==> src/rtl/littlesoc_pkg.sv <==
// Shared definitions for the littlesoc SPI flash read path.
// Holds the responder state encoding, the SPI READ opcode, the frame length
// and a helper that turns the received serial byte stream into a
// little-endian bus word.
package littlesoc_pkg;

  typedef enum logic [1:0] {
    IDLE  = 2'd0,
    SHIFT = 2'd1,
    DONE  = 2'd2,
    GAP   = 2'd3
  } state_e;

  localparam logic [7:0]  SPI_CMD_READ   = 8'h03;
  localparam int unsigned SPI_FRAME_BITS = 64;

  // stream[31:24] is the first byte off the wire. It must land in the
  // least significant byte of the bus word.
  function automatic logic [31:0] stream_to_le_word(input logic [31:0] stream);
    return {stream[7:0], stream[15:8], stream[23:16], stream[31:24]};
  endfunction

endpackage

==> src/rtl/spi_shifter.sv <==
// Single-bit SPI mode-0 frame engine. It contains the flash_clk divider,
// the 64-bit shift register and the bit counter.
// Ports:
//   clk, reset      system clock, synchronous active-high reset
//   i_start         load i_tx_word and begin a 64-bit frame (ignored while busy)
//   i_tx_word       command + 24-bit address, sent MSB first
//   o_rx_word       last 32 received bits, byte-swapped to little-endian
//   o_done          high during the final high-phase cycle of bit 63
//   o_busy          frame in progress; flash_cs_n is its inverse
//   o_sclk, o_cs_n, o_mosi, i_miso   flash pins
module spi_shifter
  import littlesoc_pkg::*;
#(
  parameter int unsigned CLK_DIV = 1
) (
  input  logic        clk,
  input  logic        reset,
  input  logic        i_start,
  input  logic [31:0] i_tx_word,
  output logic [31:0] o_rx_word,
  output logic        o_done,
  output logic        o_busy,
  output logic        o_sclk,
  output logic        o_cs_n,
  output logic        o_mosi,
  input  logic        i_miso
);

  localparam logic [15:0] DIV_LAST = 16'(CLK_DIV - 1);
  localparam logic [5:0]  BIT_LAST = 6'(SPI_FRAME_BITS - 1);

  logic        r_busy;
  logic        r_sclk;
  logic        r_mosi;
  logic [15:0] r_div_cnt;
  logic [5:0]  r_bit_cnt;
  logic [63:0] r_shift;
  logic        w_phase_end;
  logic        w_last_bit;

  assign w_phase_end = (r_div_cnt == DIV_LAST);
  assign w_last_bit  = (r_bit_cnt == BIT_LAST);

  // Frame engine: divider, phase toggle, shift on rising flash_clk, and
  // MOSI update on falling flash_clk. The upper half of r_shift drains out
  // on MOSI while MISO fills the lower half. Only the data bits
  // (bit_cnt[5] set) take MISO; the command/address bits shift in zero.
  always_ff @(posedge clk) begin
    if (reset) begin
      r_busy    <= 1'b0;
      r_sclk    <= 1'b0;
      r_mosi    <= 1'b0;
      r_div_cnt <= 16'd0;
      r_bit_cnt <= 6'd0;
      r_shift   <= 64'd0;
    end else if (!r_busy) begin
      if (i_start) begin
        r_busy    <= 1'b1;
        r_sclk    <= 1'b0;
        r_div_cnt <= 16'd0;
        r_bit_cnt <= 6'd0;
        r_shift   <= {i_tx_word, 32'd0};
        r_mosi    <= i_tx_word[31];
      end
    end else if (!w_phase_end) begin
      r_div_cnt <= r_div_cnt + 16'd1;
    end else begin
      r_div_cnt <= 16'd0;
      if (!r_sclk) begin
        r_sclk  <= 1'b1;
        r_shift <= {r_shift[62:0], r_bit_cnt[5] & i_miso};
      end else if (w_last_bit) begin
        r_sclk <= 1'b0;
        r_busy <= 1'b0;
        r_mosi <= 1'b0;
      end else begin
        r_sclk    <= 1'b0;
        r_bit_cnt <= r_bit_cnt + 6'd1;
        // After k rising-edge shifts, bit 63 holds the next outgoing bit.
        r_mosi    <= r_shift[63];
      end
    end
  end

  assign o_done    = r_busy & r_sclk & w_phase_end & w_last_bit;
  assign o_busy    = r_busy;
  assign o_sclk    = r_sclk;
  assign o_cs_n    = ~r_busy;
  assign o_mosi    = r_mosi;
  assign o_rx_word = stream_to_le_word(r_shift[31:0]);

endmodule

==> src/rtl/spi_flash_mem.sv <==
// Memory-bus responder that serves CPU data reads from SPI NOR flash using
// the single-bit READ (0x03) command. Writes are acknowledged and discarded.
// Ports:
//   clk, reset             system clock, synchronous active-high reset
//   mem_valid/mem_addr     request, address bits [23:2] select the word
//   mem_wstrb              nonzero marks a write (acked in one cycle)
//   mem_ready              one-cycle completion pulse
//   mem_rdata              read data, held until the next read completes
//   flash_*                SPI pins. wp_n and hold_n are tied high.
module spi_flash_mem
  import littlesoc_pkg::*;
#(
  parameter int unsigned CLK_DIV = 1,
  parameter int unsigned CS_HIGH = 2
) (
  input  logic        clk,
  input  logic        reset,
  input  logic        mem_valid,
  input  logic [31:0] mem_addr,
  input  logic [3:0]  mem_wstrb,
  output logic        mem_ready,
  output logic [31:0] mem_rdata,
  output logic        flash_cs_n,
  output logic        flash_clk,
  output logic        flash_mosi,
  input  logic        flash_miso,
  output logic        flash_wp_n,
  output logic        flash_hold_n
);

  localparam logic [15:0] CS_HIGH_C = 16'(CS_HIGH);

  state_e      r_state;
  state_e      w_state_nxt;
  logic        r_ready;
  logic [31:0] r_rdata;
  logic [15:0] r_gap_cnt;
  logic        w_ready_nxt;
  logic        w_rdata_load;
  logic        w_start;
  logic        w_gap_ok;
  logic        w_done;
  logic        w_busy;
  logic [31:0] w_rx_word;
  logic [31:0] w_tx_word;
  logic        w_unused_addr;

  assign w_tx_word     = {SPI_CMD_READ, mem_addr[23:2], 2'b00};
  assign w_unused_addr = ^{mem_addr[31:24], mem_addr[1:0]};
  // r_gap_cnt holds the count of completed cs_n-high cycles.
  assign w_gap_ok      = (r_gap_cnt >= CS_HIGH_C);

  spi_shifter #(
    .CLK_DIV (CLK_DIV)
  ) u_shifter (
    .clk       (clk),
    .reset     (reset),
    .i_start   (w_start),
    .i_tx_word (w_tx_word),
    .o_rx_word (w_rx_word),
    .o_done    (w_done),
    .o_busy    (w_busy),
    .o_sclk    (flash_clk),
    .o_cs_n    (flash_cs_n),
    .o_mosi    (flash_mosi),
    .i_miso    (flash_miso)
  );

  // Bus FSM state, registered response outputs and chip-select gap counter.
  always_ff @(posedge clk) begin
    if (reset) begin
      r_state   <= IDLE;
      r_ready   <= 1'b0;
      r_rdata   <= 32'd0;
      r_gap_cnt <= CS_HIGH_C;
    end else begin
      r_state <= w_state_nxt;
      r_ready <= w_ready_nxt;
      if (w_rdata_load) begin
        r_rdata <= w_rx_word;
      end
      if (w_busy) begin
        r_gap_cnt <= 16'd0;
      end else if (r_gap_cnt < CS_HIGH_C) begin
        r_gap_cnt <= r_gap_cnt + 16'd1;
      end
    end
  end

  // Next-state and response decode. While a ready pulse is out, IDLE does
  // not accept. This keeps a held mem_valid from producing back-to-back
  // ready pulses. The read result is captured in the final SHIFT cycle, so
  // it appears together with the DONE state.
  always_comb begin
    w_state_nxt  = r_state;
    w_ready_nxt  = 1'b0;
    w_rdata_load = 1'b0;
    w_start      = 1'b0;
    case (r_state)
      IDLE: begin
        if (mem_valid && w_gap_ok && !r_ready) begin
          if (|mem_wstrb) begin
            w_ready_nxt = 1'b1;
          end else begin
            w_start     = 1'b1;
            w_state_nxt = SHIFT;
          end
        end else begin
          w_state_nxt = IDLE;
        end
      end
      SHIFT: begin
        if (w_done) begin
          w_state_nxt  = DONE;
          w_rdata_load = 1'b1;
          w_ready_nxt  = mem_valid;
        end else begin
          w_state_nxt = SHIFT;
        end
      end
      DONE: begin
        w_state_nxt = GAP;
      end
      GAP: begin
        // The current GAP cycle is the one that completes the minimum.
        if (r_gap_cnt >= CS_HIGH_C - 16'd1) begin
          w_state_nxt = IDLE;
        end else begin
          w_state_nxt = GAP;
        end
      end
      default: begin
        w_state_nxt = IDLE;
      end
    endcase
  end

  assign mem_ready    = r_ready;
  assign mem_rdata    = r_rdata;
  assign flash_wp_n   = 1'b1;
  assign flash_hold_n = 1'b1;

endmodule

==> config.mk <==
export PLATFORM = asap7
export DESIGN_NAME = spi_flash_mem
export DESIGN_NICKNAME = d
export VERILOG_FILES = /design/src/rtl/littlesoc_pkg.sv /design/src/rtl/spi_shifter.sv /design/src/rtl/spi_flash_mem.sv
export SDC_FILE = /design/constraint.sdc
export NUM_CORES = 1
export LEC_CHECK = 0
export BUFFER_PORTS_ARGS = -buffer_cell BUFx2_ASAP7_75t_R
export CAP_MARGIN = 15
export CORE_MARGIN = 1.2
export CORE_UTILIZATION = 35
export CORNER = TC
export CTS_CLUSTER_DIAMETER = 15
export DETAILED_ROUTE_END_ITERATION = 16
export PLACE_DENSITY = 0.58
export SYNTH_ARGS = -nofsm -noshare
export SYNTH_HDL_FRONTEND = slang
export SYNTH_SLANG_ARGS = --single-unit
==> constraint.sdc <==
# times in ps, capacitances in fF
create_clock -name clk -period 490 [get_ports clk]
set_input_delay 0 -clock clk [delete_from_list [all_inputs] [get_ports clk]]
set_output_delay 0 -clock clk [all_outputs]
set_load 5 [all_outputs]
* Word level (Yosys, flattened, before mapping)
Cells that the tools add are included.
Widths: inputs -> output; s select.
** Storage, ports and cells
- Register bits :: 140
- Bits in latches :: 0
- Memory bits (writable) :: 0
- Bits in read-only memories :: 0
- Output and inout port bits :: 38
- Word-level logic and storage cells :: 85
- Memories kept :: 0
** Operators by class
- $add $sub $neg :: 3
- $mul :: 0
- Divide/modulo/power cells :: 0
- $lt $le $gt $ge :: 3
- Equal/unequal tests :: 9
- Shift operators :: 0
- Muxes and demuxes :: 41
- Bitwise gates (word level) :: 5
- Reduce and logical (&&, ||, !) cells :: 13
** Operators by type and width (number)
- $mux 64 :: 4
- $mux 16 :: 3
- $add 16x1->16 const B :: 2
- $mux 6 :: 5
- $mux 1 :: 21
- $ge 16x1->1 const B :: 1
- $ge 16x2->1 const B :: 1
- $logic_not 16->1 :: 1
- $lt 16x2->1 const B :: 1
- $mux 2 :: 6
- $ne 2x2->1 const B :: 4
- $pmux 2 s4 :: 1
- $add 6x1->6 const B :: 1
- $eq 6x6->1 const B :: 1
- $reduce_and 3->1 :: 2
- $and 1x1->1 :: 4
- $eq 2x2->1 const B :: 2
- $reduce_and 4->1 :: 1
- $reduce_bool 2->1 :: 2
- $reduce_or 4->1 :: 1
- $ne 3x3->1 const B :: 1
- $eq 2x1->1 const B :: 1
- $logic_and 1x1->1 :: 2
- $logic_not 2->1 :: 1
- 5 further kinds :: 5

* Depth between registers and ports, before layout
Gate-level depths: netlist of run 1.
- Depth in word-level cells :: 7
- Gate-level depth with buffers :: 8

* Cells and area by module
A second synthesis of run 1 with hierarchy kept.
** Unflattened totals
- Cell total of the unflattened synthesis :: 750
- Area total of the unflattened synthesis :: 94.391 um2
** Modules (own cells, without submodules)
- spi_shifter :: times used 1, cells an instance 538, area each 65.843 um2
- spi_flash_mem :: times used 1, cells an instance 212, area each 28.548 um2

* Least setup slack after synthesis of run 1
OpenSTA, ideal clock, no wires.
- Kind :: register to register
- Start point :: register u_shifter.r_busy (netlist: u_shifter.o_busy)
- End point :: register u_shifter.r_shift[36]
- Library setup time :: 20.1 ps
- Data arrival time :: 310.4 ps
- Data required time :: 469.9 ps
- Slack :: 159.5 ps
- Cell stages (with the launch flop) :: 9
- Cell sequence :: DFFHQNx1 BUFx3 INVx1 BUFx2 OR5x1 AO21x1 NAND2x1 BUFx2 OA211x2
** Between the ends
- Word-level cells in the longest chain between the ends :: 2
** Ends and longest elaborated chain
- start: declaration :: RTL line spi_shifter.sv:32 : logic r_busy;
- start signal: assignment :: RTL line spi_shifter.sv:50 : r_busy <= 1'b0;
- start signal: assignment :: RTL line spi_shifter.sv:58 : r_busy <= 1'b1;
- start signal: assignment :: RTL line spi_shifter.sv:74 : r_busy <= 1'b0;
- $ne 2x2->1 (no line) / $reduce_bool 2->1 (equally long branches)
- $reduce_and 3->1 (no line)
- end signal: assignment :: RTL line spi_shifter.sv:62 : r_shift <= {i_tx_word, 32'd0};
- end signal: assignment :: RTL line spi_shifter.sv:71 : r_shift <= {r_shift[62:0], r_bit_cnt[5] & i_miso};
- end: declaration :: RTL line spi_shifter.sv:37 : logic [63:0] r_shift;
Parallel ways exist; a longest one is shown, timed or not.
A chain may end at the register's enable or synchronous reset.

* Final worst setup path of run 1
- Start point :: register u_shifter.r_div_cnt[5]
- End point :: register u_shifter.r_shift[41]
** Between the ends
- Word-level cells in the longest chain between the ends :: 3
** Ends and longest elaborated chain
- start: declaration :: RTL line spi_shifter.sv:35 : logic [15:0] r_div_cnt;
- start signal: assignment :: RTL line spi_shifter.sv:66 : r_div_cnt <= r_div_cnt + 16'd1;
- $logic_not 16->1 :: RTL line spi_shifter.sv:41 : assign w_phase_end = (r_div_cnt == DIV_LAST);
- $ne 2x2->1 (no line)
- $reduce_and 3->1 (no line)
Every way passes these cells.

==> flow_summary_export.csv, run 1 <==
group,metric,value,unit
timing,tns,0,ps
pwr,p_per_area,6990,nW/um^2
pwr,power.leakage,108,nW
critical_path,cp.required,560,ps
routing,drcViolationCount,0,
critical_path,cpMaxStageDelayCell,"NAND2x1",
timing,skew,5.89,ps
critical_path,endpoint_kind,"flop",
placed_design,dp_cells,862,
timing,rsz0062_at_grt,"false",
clock_network,htreeDepth,4,
timing,maxSlewHeadroom,43.2,%
synthesis,ys_async_sr_fraction,0,%
finish,final_util,41.9,%
critical_path,rrSetupSlack,98,ps
routing,final_antenna_net_count,0,
clock_network,numCtsBuffers,17,
min_path,min_path_type,"input port to flop",
critical_path,r2r_end,"u_shifter.r_shift[41]$_SDFFE_PP0P_",
finish,diodes,0,
finish,mostFrequentLayoutCells,"139 x DFFHQNx1, 124 x BUFx2, 109 x INVx1, 57 x OA211x2, 49 x NAND2x1",
die,start_util,36.0,%
global_route,grt_pass1_wl,2780,um
placed_design,io_buffers,65,
critical_path,startpoint_type,"flop",
run_status,outcome,"finished clean",
routing,wl_m2,784,um
routing,drtPass1Iterations,4,
critical_path,path_cells,"AND4x1 > NAND2x1 > OR4x1 > NAND2x1 > OA211x2",
finish,syn2layout_area_growth,16.2,%
die,coreArea,259,um^2
die,row_count,59,
timing,fmax,2550,MHz
critical_path,r2r_start,"u_shifter.r_div_cnt[5]$_SDFFE_PP0P_",
routing,wl_per_cell,1.81,um
run,maxCapViolCount,0,
critical_path,crit_top_cell,"NAND2x1",
routing,wirelength,1730,um
timing,hold_violations,0,
placed_design,placed_cell_area,97.7,um^2
synthesis,ys_types,32,
die,fp.dieW,18.7,um
finish,fin_area,108,um^2
die,io_pins,78,
placed_design,hpwl,1050,um
critical_path,startpoint,"u_shifter.r_div_cnt[5]$_SDFFE_PP0P_",
placed_design,place.gp.congestion,0.539,
finish,drive_gt1_share,39.3,%
timing,period_needed,392,ps
critical_path,path_buf_inv,0,
routing,route.m3.wl,778,um
timing,period_share,79.9,%
clock_network,clk_latency,85,ps
clock_network,cts_tree,"built",
routing,viasPerCell,6.76,
clock_network,clockBufferDepth,2,
global_route,grt_pass1_vias,5978,
clock_network,cts.sinks,140,
synthesis,yosys_warnings,1,
clock_network,ctsResizeCount,0,
finish,multi_input_area,43.0,um^2
finish,fill_cells,1311,
critical_path,ff2ff_path_depth,5,
timing,finalMaxSlewViolations,0,
clock_network,cts-root-buf,"BUFx4",
timing,setup_viol,0,
global_route,grt_max_degree,76,
critical_path,cp_slowest_stage_delay,96,ps
timing,tightest_slew,182,ps
synthesis,ys_seq_elements,140,
critical_path,critPathKind,"flop to flop",
synthesis,netlist_area,93.3,um^2
finish,final_common_cell,"DFFHQNx1",
routing,m4_length,110,um
finish,nNetsFinal,862,
critical_path,worstPathMaxFanout,22,
die,fp.dieH,18.7,um
critical_path,cp.depth,5,
routing,vias,6442,
timing,whs,3.96,ps
finish,seqCellArea,40.8,um^2
die,dieArea,351,um^2
global_route,grt-ovfl-total,0,
routing,drt_iter0_drc,272,
pwr,ir_drop,3530,uV
synthesis,synth_cells,724,
critical_path,path_delay_family,"simple AND/OR/NAND/NOR gates",
critical_path,worstPathArrival,461,ps
synthesis,yosysSeqAreaShare,43.7,%
synthesis,synthFlopType,"DFFHQNx1",
finish,final_cells,953,
global_route,grt_usage,6.01,%
synthesis,syn_avg_cell_area,0.129,um^2
clock_network,clk_pin_slew_worst_paths,16,ps
critical_path,worstSetupEndpoint,"u_shifter.r_shift[41]$_SDFFE_PP0P_",
sequential cells by signal (all words and copies together), names as in the netlist:
register / count
u_shifter.r_shift: 64
mem_rdata: 32
u_shifter.r_bit_cnt: 6
r_gap_cnt: 16
u_shifter.o_sclk: 1
u_shifter.o_busy: 1
r_state: 2
u_shifter.r_div_cnt: 16
mem_ready: 1
u_shifter.o_mosi: 1
synthesized netlist by cell type, types with 3 or more instances:
master | instances | share of area (%)
BUFx2 | 41 | 3.2
AO21x1 | 6 | 0.56
NOR2x1 | 44 | 4.1
NAND2x1 | 49 | 4.6
OA211x2 | 57 | 7.1
AND3x1 | 44 | 4.1
BUFx3 | 8 | 0.75
OR3x1 | 23 | 2.2
XOR2x2 | 3 | 0.52
INVx1 | 110 | 5.2
AND2x2 | 44 | 4.1
BUFx12f | 3 | 0.84
AO22x1 | 4 | 0.56
OA21x2 | 37 | 4.0
AO221x1 | 23 | 3.6
AND4x1 | 14 | 1.5
OR2x2 | 15 | 1.4
AOI21x1 | 16 | 2.0
AND5x1 | 3 | 0.37
OR5x1 | 5 | 0.62
DFFHQNx1 | 140 | 44
AO32x1 | 10 | 1.2
OAI21x1 | 5 | 0.62
OR4x1 | 8 | 0.87
layout make-up:
| type | instances | area share [%] |
|---|---|---|
| well taps | 118 | 3.17 |
| clock inverters | 10 | 1.36 |
| tie cells | 2 | 0.0807 |
| clock buffers | 22 | 4.53 |
| inverters | 110 | 4.45 |
| flip-flops and latches | 140 | 37.7 |
| multi-input cells | 420 | 39.7 |
| repair buffers | 131 | 9.06 |
worst min-delay path, delay by kind of cell:
family | cells | cell delay (ps)
buf+inv | 4 | 72
compound gates | 1 | 8
simple gates | 1 | 20
timing repair:
item	CTS	global route
hold buffers	59	0
setup endpoints to repair	0	0
setup buffers	0	0
hold endpoints to repair	44	0
stage by stage:
| stage | setup WS, ps | power (mW) |
|---|---|---|
| global route | 82.7 | 0.775 |
| finish | 98.5 | 0.758 |
| floorplan | 159 | 0.379 |
| detailed placement | 97.6 | 0.385 |
| CTS | 98.5 | 0.762 |
| global placement | 97.2 | 0.385 |
worst min path at each step:
stage	startpoint	end	slack [ps]	depth (start not counted)
after global placement	mem_valid	mem_ready$_SDFF_PP0_	44	3
after detailed placement	mem_valid	mem_ready$_SDFF_PP0_	44	3
final	reset	u_shifter.r_div_cnt[7]$_SDFFE_PP0P_	4	6
after global routing	reset	u_shifter.r_div_cnt[7]$_SDFFE_PP0P_	2	6
after CTS	reset	u_shifter.r_div_cnt[7]$_SDFFE_PP0P_	2	6
after floorplan	mem_valid	mem_ready$_SDFF_PP0_	22	2
per-layer routing:
layer | track usage [%] | vias up | share of wire [%]
M7 | 0 | - | 0
M6 | 0 | 0 | 0
M5 | 1.69 | 0 | 3.0
M4 | 2.05 | 44 | 6.4
M3 | 11.4 | 253 | 45
M2 | 14.3 | 3491 | 45
M1 | - | 2654 | -
logic make-up after synthesis:
| kind of cell | count (synthesis) | synth area share [%] |
|---|---|---|
| other | 1 | 0.0469 |
| and+or+nand+nor | 251 | 24.2 |
| AOI/OAI and AO/OA | 164 | 21.0 |
| xor gates and xnor gates | 5 | 0.859 |
| DFF | 140 | 43.7 |
| buffers and inverters | 163 | 10.1 |
where the power goes:
group	switching [mW]	internal, mW
clock	0.154	0.224
combinational	0.0182	0.0160
sequential	0.00259	0.344
total	0.174	0.584
Note: power is estimated with default switching activity, not from simulation.
==> run 2, diff against run 1 <==
--- a/config.mk
+++ b/config.mk
@@ -12,7 +12,7 @@
 export CORNER = TC
 export CTS_CLUSTER_DIAMETER = 15
 export DETAILED_ROUTE_END_ITERATION = 16
-export PLACE_DENSITY = 0.58
+export PLACE_DENSITY = 0.6
 export SYNTH_ARGS = -nofsm -noshare
 export SYNTH_HDL_FRONTEND = slang
 export SYNTH_SLANG_ARGS = --single-unit
==> constraint.sdc (replaced) <==
# times in ps, capacitances in fF
create_clock -name clk -period 340 [get_ports clk]
set_input_delay 0 -clock clk [delete_from_list [all_inputs] [get_ports clk]]
set_output_delay 0 -clock clk [all_outputs]
set_load 5 [all_outputs]
==> run 2 against run 1 <==
  * Clock skew shrank 0.57 ps
  * Hold slack got worse by 1.3 ps
  * Critical path depth increased by 1
  * Non-clock buffer count increased by 22
  * Register-to-register slack lost 93 ps
  * Final cell count rose by 2.1%
  * Sequential share of layout area down 0.60 points
  * Critical path type unchanged
==> flow_summary_export.csv, run 2 (synthesis results as in run 1) <==
group,metric,value,unit
run_status,outcome,"finished clean",
finish,final_common_cell,"DFFHQNx1",
routing,final_antenna_net_count,0,
placed_design,dp_slack,16.2,ps
routing,wirelength,1730,um
min_path,min_delay_path_depth,5,
timing,maxSlewHeadroom,49.4,%
routing,wl_m2,762,um
routing,viasPerCell,6.66,
timing,fmax,2990,MHz
finish,seqCellArea,40.8,um^2
timing,fin_ws,5.11,ps
routing,drcViolationCount,0,
critical_path,r2r_end,"mem_rdata[19]$_SDFFE_PP0P_",
placed_design,dp_cells,883,
pwr,ir_drop,4650,uV
finish,multi_input_area,43.0,um^2
timing,hold_violations,0,
die,fp.dieH,18.7,um
finish,mostFrequentLayoutCells,"139 x DFFHQNx1, 123 x BUFx2, 109 x INVx1, 57 x OA211x2, 49 x NAND2x1",
global_route,grt_max_degree,57,
timing,period_share,98.5,%
finish,syn2layout_area_growth,18.1,%
placed_design,place.gp.congestion,0.531,
clock_network,clk_pin_slew_worst_paths,15,ps
timing,period_needed,335,ps
placed_design,hpwl,1080,um
routing,route.m3.wl,782,um
critical_path,ff2ff_path_depth,6,
clock_network,clockBufferDepth,2,
clock_network,cts_tree,"built",
finish,nNetsFinal,884,
clock_network,numCtsBuffers,17,
timing,skew,5.32,ps
pwr,finalPower,1.09,mW
min_path,hold_end,"u_shifter.r_div_cnt[8]$_SDFFE_PP0P_",
global_route,grt_pass1_vias,6088,
routing,drtPass1Iterations,4,
routing,vias,6478,
finish,drive_gt1_share,40.7,%
die,row_count,59,
pwr,power.leakage,113,nW
critical_path,critPathKind,"flop to flop",
finish,largest_reg_flops,64,
finish,fill_cells,1258,
die,dieArea,351,um^2
routing,drt_iter0_drc,210,
global_route,grt-ovfl-total,0,
critical_path,endpoint_kind,"flop",
timing,setup_viol,0,
timing,finalMaxSlewViolations,0,
critical_path,worstPathArrival,405,ps
timing,tightest_slew,162,ps
critical_path,startpoint_type,"flop",
finish,regMostFlops,"u_shifter.r_shift",
clock_network,cts-root-buf,"BUFx4",
timing,whs,2.66,ps
clock_network,htreeDepth,4,
clock_network,cts.sinks,140,
pwr,p_per_area,9870,nW/um^2
die,coreArea,259,um^2
finish,diodes,0,
critical_path,cp.required,410,ps
die,io_pins,78,
clock_network,clk_latency,84,ps
die,start_util,36.0,%
min_path,worstHoldStart,"reset",
finish,final_cells,973,
routing,wl_per_cell,1.78,um
critical_path,r2r_start,"u_shifter.r_bit_cnt[1]$_SDFFE_PP0P_",
run,maxCapViolCount,0,
min_path,min_path_type,"input port to flop",
global_route,grt_pass1_wl,2770,um
global_route,grt_usage,6.01,%
routing,m4_length,134,um
critical_path,rrSetupSlack,5,ps
critical_path,worstPathMaxFanout,26,
placed_design,io_buffers,65,
die,fp.dieW,18.7,um
timing,tns,0,ps
run 2: changes by cell type in the layout (fill, tap and decap cells not counted), sizes merged:
cell,delta
BUF,+25
CKINVDC,-2
INV,-3
run 2: worst max path at each step:
| stage | startpoint | endpoint | slack (ps) | cells after the start |
|---|---|---|---|---|
| final | u_shifter.r_bit_cnt[1]$_SDFFE_PP0P_ | mem_rdata[19]$_SDFFE_PP0P_ | 5 | 6 |
| after global placement | u_shifter.r_bit_cnt[1]$_SDFFE_PP0P_ | mem_rdata[9]$_SDFFE_PP0P_ | 20 | 6 |
| after floorplan | u_shifter.o_busy$_SDFF_PP0_ | u_shifter.r_shift[36]$_SDFFE_PP0P_ | 9 | 8 |
| after global routing | u_shifter.r_bit_cnt[1]$_SDFFE_PP0P_ | mem_rdata[20]$_SDFFE_PP0P_ | -0.1 | 6 |
| after CTS | u_shifter.r_div_cnt[6]$_SDFFE_PP0P_ | u_shifter.r_shift[45]$_SDFFE_PP0P_ | 15 | 6 |
| after detailed placement | u_shifter.r_bit_cnt[1]$_SDFFE_PP0P_ | mem_rdata[3]$_SDFFE_PP0P_ | 16 | 6 |
run 2: power breakdown:
group	internal, mW	switching [mW]
registers	0.497	0.00353
clock network	0.339	0.198
logic	0.0240	0.0264
run 2: cell type report:
class                      instances  area share, %
multi-input combinational        420           39.0
sequential                       140           37.1
timing repair buffer             153           11.0
clock buffer                      25           4.90
inverter                         110           4.38
tap                              118           3.12
clock inverter                     5          0.410
tie                                2         0.0794
run 2: what timing repair did:
item | 4_1_cts | 5_1_grt
setup buffers | 0 | 2
hold buffers | 57 | 0
endpoints found under the setup margin | 0 | 7
resized for setup | 0 | 1
endpoints found under the hold margin | 55 | 0
run 2: metal layers:
layer / track usage [%] / vias up / share of wire, %
M1: - / 2696 / -
M2: 14.8 / 3473 / 44
M3: 10.9 / 263 / 45
M4: 2.20 / 46 / 7.7
M5: 1.66 / 0 / 3.0
M6: 0 / 0 / 0
M7: 0 / - / 0
run 2: critical path: stages, from the launching register on:
cell	delay, ps
DFFHQNx1	63
OR4x1	47
OR4x1	42
OR5x1	64
BUFx4	55
NAND2x1	18
OA211x2	28
run 2: stage by stage:
step | cell area, um^2 | util [%]
final | 110 | 42.6
after detailed placement | 99.9 | 38.6
after CTS | 110 | 42.4
after floorplan | 93.4 | -
after global routing | 110 | 42.6
after global placement | 99.9 | 38.6
==> run 3, diff against run 2 <==
--- a/config.mk
+++ b/config.mk
@@ -5,7 +5,7 @@
 export SDC_FILE = /design/constraint.sdc
 export NUM_CORES = 1
 export LEC_CHECK = 0
-export BUFFER_PORTS_ARGS = -buffer_cell BUFx2_ASAP7_75t_R
+export BUFFER_PORTS_ARGS = -buffer_cell BUFx4_ASAP7_75t_R
 export CAP_MARGIN = 15
 export CORE_MARGIN = 1.2
 export CORE_UTILIZATION = 35
==> run 3 against run 2 <==
  * Count of clock-buffer cells in the layout fell by 7
  * Critical path depth did not move
  * Clock power fell by 14%
  * Sequential share of layout area down 0.27 points
  * Global-route usage hardly changed
  * Register-to-register slack improved by 8 ps
  * Worst setup slack improved by 8.1 ps
  * Die area stayed put
  * Sequential power about the same
  * Hold slack got worse by 1.0 ps
  * Critical endpoint is now mem_rdata[2]$_SDFFE_PP0P_
==> flow_summary_export.csv, run 3 (synthesis results as in run 1) <==
group,metric,value,unit
min_path,min_delay_path_depth,5,
global_route,grt_max_degree,50,
clock_network,cts_tree,"built",
finish,mostFrequentLayoutCells,"139 x DFFHQNx1, 109 x INVx1, 66 x BUFx4, 60 x BUFx2, 57 x OA211x2",
finish,syn2layout_area_growth,18.9,%
pwr,p_per_area,9160,nW/um^2
finish,regMostFlops,"u_shifter.r_shift",
pwr,ir_drop,4110,uV
critical_path,endpoint_kind,"flop",
routing,wl_per_cell,1.75,um
pwr,power.leakage,116,nW
finish,final_common_cell,"DFFHQNx1",
clock_network,numCtsBuffers,17,
run_status,outcome,"finished clean",
finish,fill_cells,1283,
timing,whs,1.61,ps
finish,diodes,0,
run,maxCapViolCount,0,
routing,wirelength,1710,um
critical_path,rrSetupSlack,13,ps
critical_path,critPathKind,"flop to flop",
clock_network,htreeDepth,4,
min_path,hold_end,"r_state[0]$_SDFFE_PP0P_",
critical_path,cp.required,410,ps
routing,vias,6512,
die,row_count,59,
clock_network,clockBufferDepth,2,
timing,maxSlewHeadroom,49.1,%
die,fp.dieH,18.7,um
timing,period_needed,327,ps
die,dieArea,351,um^2
critical_path,startpoint_type,"flop",
timing,finalMaxSlewViolations,0,
routing,drcViolationCount,0,
timing,tns,0,ps
timing,skew,7.84,ps
routing,drtPass1Iterations,4,
critical_path,ff2ff_path_depth,6,
min_path,worstHoldStart,"mem_wstrb[1]",
global_route,grt_pass1_wl,2760,um
critical_path,worstPathArrival,397,ps
clock_network,cts-root-buf,"BUFx4",
critical_path,r2r_start,"u_shifter.r_bit_cnt[2]$_SDFFE_PP0P_",
placed_design,place.gp.congestion,0.543,
clock_network,postCtsSetupRepairBufs,0,
finish,largest_reg_flops,64,
routing,drt_iter0_drc,318,
die,io_pins,78,
timing,fmax,3060,MHz
critical_path,worstPathMaxFanout,39,
clock_network,clk_pin_slew_worst_paths,17,ps
critical_path,r2r_end,"mem_rdata[2]$_SDFFE_PP0P_",
die,start_util,36.0,%
global_route,grt_pass1_vias,6035,
placed_design,io_buffers,65,
global_route,grt-ovfl-total,0,
placed_design,placed_cell_area,102,um^2
clock_network,cts.sinks,140,
routing,final_antenna_net_count,0,
die,coreArea,259,um^2
finish,fin_area,111,um^2
clock_network,clk_latency,87,ps
timing,setup_viol,0,
global_route,grt_usage,5.97,%
min_path,min_path_type,"input port to flop",
die,fp.dieW,18.7,um
placed_design,hpwl,1110,um
timing,tightest_slew,163,ps
finish,nNetsFinal,885,
routing,viasPerCell,6.67,
pwr,finalPower,1.02,mW
timing,hold_violations,0,
timing,period_share,96.1,%
finish,drive_gt1_share,40.9,%
timing,rsz0062_at_grt,"false",
==> run 3: through the flow <==
step                      worst slack, ps  utilization (%)  instances
after CTS                            10.5             42.8        975
after floorplan                      9.49                -        725
after detailed placement             20.1             39.3        884
final                                13.2             42.9        976
after global placement               21.7             39.3        884
after global routing                 2.39             42.9        976
==> run 3: what timing repair did <==
action,CTS,global route
endpoints found under the hold margin,49,1
resized for setup,0,0
hold buffers,59,1
==> run 3: cell type report <==
class / instances / area, um^2 / area share [%]
tap: 118 / 3.44 / 3.10
clock inverter: 14 / 1.37 / 1.23
inverter: 110 / 4.83 / 4.35
sequential: 140 / 40.8 / 36.8
tie: 2 / 0.0875 / 0.0788
multi-input combinational: 420 / 43.0 / 38.8
timing repair buffer: 154 / 13.8 / 12.5
clock buffer: 18 / 3.57 / 3.22
==> run 3: worst max-delay path, cell delays in order, from the launching register on <==
cell and delay, ps:
DFFHQNx1 62, OR4x1 46, OR4x1 41, OR5x1 58
BUFx6f 34, NAND2x1 23, OA211x2 29
==> run 3: worst max path at each step <==
stage	start	endpoint	slack [ps]	cells past startpoint
CTS	u_shifter.r_div_cnt[6]$_SDFFE_PP0P_	u_shifter.r_shift[0]$_SDFFE_PP0P_	11	7
global placement	u_shifter.r_bit_cnt[2]$_SDFFE_PP0P_	mem_rdata[27]$_SDFFE_PP0P_	22	6
global route	u_shifter.r_div_cnt[1]$_SDFFE_PP0P_	u_shifter.r_shift[0]$_SDFFE_PP0P_	2	7
floorplan	u_shifter.o_busy$_SDFF_PP0_	u_shifter.r_shift[36]$_SDFFE_PP0P_	9	8
finish	u_shifter.r_bit_cnt[2]$_SDFFE_PP0P_	mem_rdata[2]$_SDFFE_PP0P_	13	6
detailed placement	u_shifter.r_bit_cnt[2]$_SDFFE_PP0P_	mem_rdata[4]$_SDFFE_PP0P_	20	6
==> run 3: layer usage <==
layer / part of all wire [%] / vias up / wire length [um] / global-route usage (%)
M3: 46 / 227 / 777 / 11.2
M6: 0 / 0 / 0 / 0
M7: 0 / - / 0 / 0
M4: 7.2 / 39 / 123 / 2.21
M5: 2.8 / 0 / 47 / 1.47
M1: - / 2700 / - / -
M2: 44 / 3546 / 759 / 14.3
==> run 3: power by group <==
group | internal [mW] | switching (mW) | leakage, nW
logic | 0.0279 | 0.0265 | 77.8
clock network | 0.241 | 0.222 | 7.03
registers | 0.496 | 0.00356 | 30.7
total | 0.765 | 0.252 | 116
